File: config.mk
export PLATFORM = ihp-sg13g2
export DESIGN_NAME = seviye_hesaplayici
export DESIGN_NICKNAME = d
export VERILOG_FILES = /design/src/rtl/seviye_pkg.sv /design/src/rtl/seviye_adim.sv /design/src/rtl/seviye_hesaplayici.sv
export SDC_FILE = /design/constraint.sdc
export NUM_CORES = 1
export LEC_CHECK = 0
export ABC_CLOCK_PERIOD_IN_PS = 1600
export BUFFER_PORTS_ARGS = -buffer_cell sg13g2_buf_2
export CAP_MARGIN = 10
export CELL_PAD_IN_SITES_DETAIL_PLACEMENT = 0
export CELL_PAD_IN_SITES_GLOBAL_PLACEMENT = 2
export CORE_MARGIN = 20
export CORE_UTILIZATION = 30
export DETAILED_ROUTE_END_ITERATION = 10
export GPL_ROUTABILITY_DRIVEN = 1
export PLACE_DENSITY_LB_ADDON = 0.2
export SYNTH_ARGS = -nofsm -noshare
export SYNTH_HDL_FRONTEND = slang
export SYNTH_HIERARCHICAL = 1
export SYNTH_SLANG_ARGS = --single-unit
File: constraint.sdc
create_clock -name clk -period 1.6 [get_ports clk]
set_clock_uncertainty 0.05 [all_clocks]
set_input_delay 0 -clock clk [delete_from_list [all_inputs] [get_ports clk]]
set_output_delay 0 -clock clk [all_outputs]
set_load 0.05 [all_outputs]
File: src/rtl/seviye_pkg.sv
// Shared definitions for the node-level calculator: FSM state codes and a
// width helper usable in parameter expressions.
package seviye_pkg;

    localparam logic [1:0] BOS   = 2'd0;
    localparam logic [1:0] HESAP = 2'd1;
    localparam logic [1:0] SONUC = 2'd2;

    function automatic int clog2(input int n);
        int r;
        r = 0;
        while ((1 << r) < n) r++;
        return r;
    endfunction

endpackage

File: src/rtl/seviye_adim.sv
// One iteration of the level search: halve v, bump the level counter, and
// flag completion once v has no bits above the LSB.
module seviye_adim #(
    parameter int W  = 8,
    parameter int LW = 4
) (
    input  logic [W:0]    v,
    input  logic [LW-1:0] cnt,
    output logic [W:0]    v_sonraki,
    output logic [LW-1:0] cnt_sonraki,
    output logic          bitti
);

    always_comb begin
        v_sonraki   = v >> 1;
        cnt_sonraki = cnt + LW'(1);
        bitti       = (v[W:1] == '0);
    end

endmodule

File: src/rtl/seviye_hesaplayici.sv
// Sequential heap-tree node level calculator: level = floor(log2(idx+1)),
// position within the level, with a saturating level output and handshakes.
module seviye_hesaplayici
    import seviye_pkg::*;
#(
    parameter  int W          = 8,
    parameter  int MAX_SEVIYE = W,
    localparam int LW         = clog2(W + 1)
) (
    input  logic          clk,
    input  logic          rst,
    input  logic [W-1:0]  dugum,
    input  logic          dugum_gecerli,
    output logic          hazir,
    output logic [LW-1:0] dugumun_seviyesi,
    output logic [W-1:0]  sira,
    output logic          tasma,
    output logic          sonuc_gecerli,
    input  logic          sonuc_hazir
);

    localparam logic [LW-1:0] MAX_L = LW'(MAX_SEVIYE);

    logic [1:0]    durum;
    logic [W-1:0]  idx;
    logic [W:0]    v;
    logic [LW-1:0] cnt;
    logic [W:0]    v_sonraki;
    logic [LW-1:0] cnt_sonraki;
    logic          bitti;
    logic [W:0]    taban;

    seviye_adim #(
        .W  (W),
        .LW (LW)
    ) u_adim (
        .v           (v),
        .cnt         (cnt),
        .v_sonraki   (v_sonraki),
        .cnt_sonraki (cnt_sonraki),
        .bitti       (bitti)
    );

    // First index of level cnt is 2^cnt - 1; W+1 bits so cnt == W still fits.
    always_comb begin
        taban = ((W + 1)'(1) << cnt) - (W + 1)'(1);
    end

    assign hazir = (durum == BOS);

    always_ff @(posedge clk or posedge rst) begin
        if (rst) begin
            durum            <= BOS;
            idx              <= '0;
            v                <= '0;
            cnt              <= '0;
            dugumun_seviyesi <= '0;
            sira             <= '0;
            tasma            <= 1'b0;
            sonuc_gecerli    <= 1'b0;
        end else begin
            case (durum)
                BOS: begin
                    if (dugum_gecerli) begin
                        idx   <= dugum;
                        v     <= {1'b0, dugum} + (W + 1)'(1);
                        cnt   <= '0;
                        durum <= HESAP;
                    end
                end
                HESAP: begin
                    if (bitti) begin
                        dugumun_seviyesi <= (cnt > MAX_L) ? MAX_L : cnt;
                        tasma            <= (cnt > MAX_L);
                        sira             <= idx - taban[W-1:0];
                        sonuc_gecerli    <= 1'b1;
                        durum            <= SONUC;
                    end else begin
                        v   <= v_sonraki;
                        cnt <= cnt_sonraki;
                    end
                end
                SONUC: begin
                    if (sonuc_hazir) begin
                        sonuc_gecerli <= 1'b0;
                        durum         <= BOS;
                    end
                end
                default: durum <= BOS;
            endcase
        end
    end

endmodule
==> results of run 1 <==
per-layer routing:
metal / routed length (µm) / vias up / GRT usage, %
Metal5: 0 / - / 0
Metal1: - / 1018 / -
Metal4: 76 / 0 / 0
Metal2: 3870 / 785 / 10.1
Metal3: 3450 / 14 / 7.28
sequential cells by signal, summed over array words and instances (netlist names):
| signal | count |
|---|---|
| dugumun_seviyesi | 4 |
| durum | 2 |
| sonuc_gecerli | 1 |
| idx | 8 |
| sira | 8 |
| tasma | 1 |
| cnt | 4 |
| v | 8 |
worst register-to-register path, stage by stage (launching register included):
cell and delay [ns]:
dfrbpq_1 0.25, buf_2 0.14, or2_1 0.13, o21ai_1 0.08, a221oi_1 0.22, a221oi_1 0.12
nor3_2 0.15, or2_1 0.11, nand3_1 0.06
power groups by stage:
stage | Clock [mW] | Combinational, mW | Sequential [mW]
final | 0.434 | 1.90 | 1.96
after global routing | 0.498 | 2.10 | 2.01
after CTS | 0.454 | 1.92 | 1.97
after detailed placement | 0 | 1.89 | 1.99
after global placement | 0 | 1.91 | 1.98
after floorplan | 0 | 1.44 | 2.08
layout make-up:
class / count / share of cell area [%]
Clock buffer: 9 / 2.80
Clock inverter: 4 / 0.467
Inverter: 12 / 1.44
Multi-Input combinational cell: 193 / 44.0
Sequential cell: 36 / 37.8
Tie cell: 1 / 0.156
Timing Repair Buffer: 60 / 13.3
stage by stage:
step	area, µm²	instances	util [%]	total power, mW
after floorplan	4150	263	-	3.51
after global placement	4350	292	32.7	3.89
after detailed placement	4350	292	32.7	3.87
after CTS	4660	315	35.1	4.35
after global routing	4660	315	35.1	4.60
final	4660	315	35.1	4.29
how the worst max path moves through the flow:
stage,endpoint,slack [ns],depth (start not counted)
2_1_floorplan,sira[6]$_DFFE_PP0P_,0.33,8
3_3_place_gp,sira[6]$_DFFE_PP0P_,0.21,8
3_5_place_dp,sira[7]$_DFFE_PP0P_,0.20,8
4_1_cts,sira[7]$_DFFE_PP0P_,0.17,8
5_1_grt,sira[7]$_DFFE_PP0P_,0.06,8
6_report,sira[7]$_DFFE_PP0P_,0.17,8
==> metrics.cfg, run 1 <==
[critical_path]
crit_arrival_ns=1.49
worstSetupPathType=reg2reg
crit_path_end_kind=register
reg2reg_from=cnt[3]$_DFFE_PP0P_
crit_family=simple AND/OR/NAND/NOR gates
critPathBufInv=1
cp_slowest_cell=dfrbpq_1
r2r_setup_slack_ns=0.17
startpoint=cnt[3]$_DFFE_PP0P_
crit_chain=buf_2 -> or2_1 -> o21ai_1 -> a221oi_1 -> a221oi_1 -> nor3_2 -> or2_1 -> nand3_1
cp.required_ns=1.65
max_stage_delay_ns=0.25
reg2regPathDepth=8
cp_max_fo=7
critPathLaunchType=register
r2r_end=sira[7]$_DFFE_PP0P_

[timing]
fanout_violations=0
drv_slew=0
max_slew_margin_pct=90.3
fin_crit_sh_pct=89.6
rsz0062_at_grt=no
worst_pin_slew_ns=0.242
finalSetupViolCount=0
whs_ns=0.0407
setup-tns-final_ns=0
finalCriticalPeriod_ns=1.43
hold_violations=0
fmax_ghz=0.697
setup_slack_ns=0.166

[power_and_ir_drop]
internal-power_mw=2.80
p_leak_nw=559
p_per_area_nw_per_um2=921
combPwrFrac_pct=44.2
seqPwrFrac_pct=45.6
p_clk_share_pct=10.1
p_switching_mw=1.49
max-vdd-ir-drop_mv=5.79
swShare_pct=34.7

[final_layout]
insertedDiodeCount=0
ff_latch_area_um2=1760
fill_cells=886
drive_gt1_share_pct=17.1
final_cell_mix=o21ai_1, dfrbpq_1, nand2_1, buf_2, nor2_1
multiInputGateArea_um2=2050
nets=325
syn2layout_area_growth_pct=12.2

[min_path]
holdPathEnd=v[8]$_DFFE_PP0P_
holdPathStages=5
worstHoldStart=dugum[7]
hold_path_class=in2reg

[detailed_routing]
drt_iter0_drc=89
drc=0
postRouteAntennaNets=0
drt_wl_total_um=7390
drt_first_pass_iters=4
wire_per_inst_um=23.5
via_per_inst=5.77
via_count=1817

[grt]
grt_pass1_vias=1926
grt_max_degree=9
antenna_found_initial=0
grt_pass1_wl_um=11800
gr-total-overflow=0
grt.total_usage_pct=4.27

[clocking]
cts-buffers-inserted=9
cts_resized=0
clkTransAtPathRegs_ns=0.04
clock_sinks=36
htree_levels=3
holdBufCountCts=10
postCtsSetupRepairBufs=0
cts_buffer_depth=2
tritoncts=done
cts_root_buf=buf_4
clock_latency_ns=0.23

[run_status]
outcome=completed

[yosys]
synth_area_um2=4150
synthCells=263
avgSynthCellArea_um2=15.8
syn_nets=275
ys_warn_count=4

[job]
drv_cap=0

[placement]
dp_hpwl_um=5840
place_congestion=0.468
dp_slack_ns=0.198
port_buffers=26

[floorplanning]
die_h_um=158
ios=27
tapCellCount=0
die_x_um=158
core_area_um2=13300
initial_core_util_pct=31.3
num_rows=30
dieArea_um2=24900

Power figures use the tool's default switching activity.
==> inputs of run 2 (changes only) <==
Settings changed: ABC_AREA set to 1, HOLD_SLACK_MARGIN set to 0.02, REMOVE_ABC_BUFFERS set to 1.
==> metrics.cfg, run 2 <==
[run_status]
outcome=completed

[detailed_routing]
drt_wl_total_um=6700
drt_first_pass_iters=4
postRouteAntennaNets=0
drc=0
dr.max_layer_used=Metal4
metal2Wirelength_um=3530
via_count=1736
via_per_inst=5.21
wire_per_inst_um=20.1
dr_wl_metal3_um=3150
metal4_wirelength_um=25
drt_iter0_drc=55

[timing]
max_slew_margin_pct=87.6
whs_ns=0.0547
worst_pin_slew_ns=0.310
fanout_violations=0
finalSetupViolCount=0
fin_crit_sh_pct=90.2
fmax_ghz=0.693
drv_slew=0
finalCriticalPeriod_ns=1.44
hold_violations=0
setup_slack_ns=0.156

[grt]
gr-total-overflow=0
grt.total_usage_pct=4.27
antenna_found_initial=0
grt_pass1_wl_um=10600
grt_pass1_vias=1861
grt_max_degree=9

[final_layout]
reg_top3=idx x8, sira x8, v x8
multiInputGateArea_um2=1630
ff_latch_area_um2=1770
drive_gt1_share_pct=17.1
final_cell_mix=nand2_1, inv_1, buf_1, dfrbpq_1, buf_2
nets=343
insertedDiodeCount=0
final_common_cell=nand2_1
syn2layout_area_growth_pct=20.2
fill_cells=783

[floorplanning]
initial_core_util_pct=31.6
die_h_um=151
tapCellCount=0
die_x_um=151
core_area_um2=11700
dieArea_um2=22800
num_rows=28
ios=27

[critical_path]
crit_chain=nor2_2 -> nand3_1 -> xor2_1 -> xnor2_1 -> nand2_1 -> nand2_2 -> nand2_2 -> nand2_2 -> nand2_2 -> nand2_2 -> nand2_2 -> nand3_1 -> nand3_1 -> nand2_1
cp_slowest_cell=dfrbpq_1
critPathLaunchType=register
path_common_cell=nand2_2
cp.required_ns=1.66
worstSetupPathType=reg2reg
crit_path_end_kind=register
crit_family=simple AND/OR/NAND/NOR gates
critPathBufInv=0
cp_max_fo=5
crit_arrival_ns=1.51
max_stage_delay_ns=0.22

[clocking]
clock_sinks=36
cts_root_buf=buf_4
cts-buffers-inserted=9
cts_buffer_depth=2
htree_levels=3
tritoncts=done
clock_latency_ns=0.23
clkTransAtPathRegs_ns=0.04

[min_path]
hold_path_class=in2async

[power_and_ir_drop]
max-vdd-ir-drop_mv=10.3
p_per_area_nw_per_um2=926
p_leak_nw=467

[yosys]
ys_warn_count=4
avgSynthCellArea_um2=14.2
synthCells=260
synth_area_um2=3700

[job]
drv_cap=0

[placement]
dp_hpwl_um=5120
dp_slack_ns=0.0527
place_congestion=0.479
port_buffers=26

==> run 2: changes by cell type in the layout (fill, tap and decap cells not counted), moves of 4 or more <==
| cell | delta |
|---|---|
| inv_1 | +22 |
| o21ai_1 | -20 |
| nand3_1 | +10 |
| nand2_1 | +11 |
| xor2_1 | +4 |
| xnor2_1 | -7 |
| a221oi_1 | -6 |
| a22oi_1 | +5 |
| mux2_1 | -15 |
| nand2_2 | +10 |
| and2_1 | -5 |
| buf_1 | +19 |
==> run 2: worst register-to-register path, stage delays in order, from the launching register on <==
cell and delay (ns):
dfrbpq_1 0.22, nor2_2 0.12, nand3_1 0.14, xor2_1 0.14, xnor2_1 0.14, nand2_1 0.09, nand2_2 0.05, nand2_2 0.05
nand2_2 0.04, nand2_2 0.05, nand2_2 0.04, nand2_2 0.05, nand3_1 0.05, nand3_1 0.08, nand2_1 0.04
==> run 2: power breakdown <==
| group | switching [mW] | total [mW] | internal, mW |
|---|---|---|---|
| clock network | 0.221 | 0.435 | 0.214 |
| registers | 0.165 | 1.91 | 1.74 |
| logic | 1.01 | 1.77 | 0.760 |
==> run 2: through the flow <==
step / area [µm²] / cells / utilization, % / TNS [ns] / power, mW
floorplan: 3590 / 246 / - / -2.29 / 3.18
global placement: 4010 / 296 / 34.3 / 0 / 3.59
detailed placement: 4010 / 296 / 34.3 / 0 / 3.59
CTS: 4340 / 320 / 37.1 / 0 / 4.07
global route: 4440 / 333 / 38.0 / -0.00235 / 4.41
finish: 4440 / 333 / 38.0 / 0 / 4.11
==> run 2: final cells by class <==
cell class | count | area share (%)
repair buffers | 74 | 15.4
multi-input cells | 173 | 36.6
clock inverters | 4 | 0.490
tie cells | 1 | 0.163
flip-flops and latches | 36 | 39.8
clock buffers | 9 | 2.94
inverters | 36 | 4.53
==> run 2: layer usage <==
metal | vias to the layer above | track usage (%)
Metal1 | 994 | -
Metal2 | 738 | 9.99
Metal3 | 4 | 7.37
Metal4 | 0 | 0
Metal5 | - | 0
==> run 2: worst paths after layout <==
path	start	end	slack, ns	cells after the start
setup reg to reg	cnt[3]$_DFFE_PP0P_	sira[7]$_DFFE_PP0P_	0.16	14
max in group asynchronous	rst	sira[4]$_DFFE_PP0P_	1.00	4
hold reg to reg	dugumun_seviyesi[3]$_DFFE_PP0P_	dugumun_seviyesi[3]$_DFFE_PP0P_	0.25	2
hold / removal	rst	v[4]$_DFFE_PP0P_	0.05	2
setup / recovery	cnt[3]$_DFFE_PP0P_	sira[7]$_DFFE_PP0P_	0.16	14
min in group clk	dugum_gecerli	idx[2]$_DFFE_PP0P_	0.13	4
==> run 2: timing repair <==
action,CTS,global route
setup endpoints to repair,0,2
resized for setup,0,4
setup buffers,0,13
endpoints found under the hold margin,13,0
hold buffers,11,0
==> inputs of run 3 (changes only) <==
Settings changed: RECOVER_POWER set to 100.
==> metrics.cfg, run 3 (synthesis gave the netlist of run 2 again) <==
[placement]
dp_slack_ns=0.0527
place_congestion=0.479
port_buffers=26
dp_hpwl_um=5120

[final_layout]
final_util_pct=37.7
nets=343
drive_gt1_share_pct=11.4
final_cell_mix=buf_1, nand2_1, inv_1, dfrbpq_1, nor2_1
insertedDiodeCount=0
syn2layout_area_growth_pct=19.2
reg_top3=idx x8, sira x8, v x8
final_common_cell=buf_1

[clocking]
htree_levels=3
cts_buffer_depth=2
clkTransAtPathRegs_ns=0.04
cts-buffers-inserted=9
cts_root_buf=buf_4
tritoncts=done
clock_latency_ns=0.23
clock_sinks=36

[floorplanning]
dieArea_um2=22800
ios=27
core_area_um2=11700
tapCellCount=0
initial_core_util_pct=31.6
die_x_um=151
die_h_um=151
num_rows=28

[grt]
antenna_found_initial=0
grt_pass1_vias=1861
grt_pass1_wl_um=10600
gr-total-overflow=0
grt_max_degree=9
grt.total_usage_pct=4.27

[detailed_routing]
drc=0
drt_iter0_drc=61
wire_per_inst_um=20.1
drt_wl_total_um=6680
postRouteAntennaNets=0
via_per_inst=5.22
via_count=1737
drt_first_pass_iters=4

[timing]
worst_pin_slew_ns=0.285
hold_violations=0
fin_crit_sh_pct=90.2
drv_slew=0
finalSetupViolCount=0
finalCriticalPeriod_ns=1.44
max_slew_margin_pct=88.6
fmax_ghz=0.693
fanout_violations=0
setup_slack_ns=0.156

[power_and_ir_drop]
p_per_area_nw_per_um2=926
p_clk_share_pct=10.7
swShare_pct=34.1
combPwrFrac_pct=42.6
p_leak_nw=468
seqPwrFrac_pct=46.7
internal-power_mw=2.69
max-vdd-ir-drop_mv=9.54
p_switching_mw=1.39
power_mw=4.08

[critical_path]
worstSetupPathType=reg2reg
reg2regPathDepth=14
cp_slowest_cell=dfrbpq_1
crit_arrival_ns=1.51
critPathLaunchType=register
max_stage_delay_ns=0.22
cp.required_ns=1.66
cp_max_fo=5
crit_chain=nor2_2 -> nand3_1 -> xor2_1 -> xnor2_1 -> nand2_1 -> nand2_2 -> nand2_2 -> nand2_2 -> nand2_2 -> nand2_2 -> nand2_2 -> nand3_1 -> nand3_1 -> nand2_1
crit_path_end_kind=register
path_common_cell=nand2_2

[run_status]
outcome=completed

[job]
drv_cap=0

[min_path]
hold_path_class=in2async

[run 3: final cells by class]
type	count	area, µm²
Tie cell	1	7.26
Sequential cell	36	1770
Multi-Input combinational cell	173	1630
Fill cell	786	7280
Timing Repair Buffer	74	655
Clock inverter	4	21.8
Inverter	36	198
Clock buffer	9	131
[run 3: final timing paths]
check | endpoint | startpoint | slack [ns]
max reg2reg | sira[7]$_DFFE_PP0P_ | cnt[3]$_DFFE_PP0P_ | 0.16
min in group clk | idx[2]$_DFFE_PP0P_ | dugum_gecerli | 0.13
max in group asynchronous | sira[4]$_DFFE_PP0P_ | rst | 0.93
min | idx[0]$_DFFE_PP0P_ | rst | 0.05
min reg2reg | dugumun_seviyesi[3]$_DFFE_PP0P_ | dugumun_seviyesi[3]$_DFFE_PP0P_ | 0.25
max | sira[7]$_DFFE_PP0P_ | cnt[3]$_DFFE_PP0P_ | 0.16
[run 3: metal layers]
layer   vias to the layer above  share of wire, %  routed length (µm)  GRT usage, %
Metal1                      993                 -                   -             -
Metal2                      738                52                3510          9.99
Metal3                        6                47                3140          7.37
Metal4                        0              0.55                  37             0
Metal5                        -                 0                   0             0
[run 3: power by group through the flow]
stage | combinational [mW] | clock, mW | sequential, mW
floorplan | 1.10 | 0 | 2.08
global placement | 1.66 | 0 | 1.93
detailed placement | 1.65 | 0 | 1.94
CTS | 1.70 | 0.452 | 1.92
global route | 1.95 | 0.493 | 1.94
finish | 1.74 | 0.437 | 1.91
[run 3: worst max-delay path, delay by kind of cell (launching register included)]
kind | cells | cell delay, ns
AND/OR/NAND/NOR | 12 | 0.80
XOR/XNOR | 2 | 0.28
flip-flops | 1 | 0.22
[run 3: what timing repair did]
item / CTS / global route
gates resized for setup: 0 / 4
endpoints found under the hold margin: 13 / 0
setup buffers: 0 / 13
hold buffers: 11 / 0
endpoints found under the setup margin: 0 / 2
[run 3: through the flow]
step | cell area [µm²] | hold WS [ns] | cells | setup TNS [ns]
global route | 4410 | 0.0689 | 333 | -0.00236
global placement | 4010 | 0.103 | 296 | 0
finish | 4410 | 0.0501 | 333 | 0
detailed placement | 4010 | 0.107 | 296 | 0
floorplan | 3590 | 0.0310 | 246 | -2.29
CTS | 4340 | 0.0561 | 320 | 0
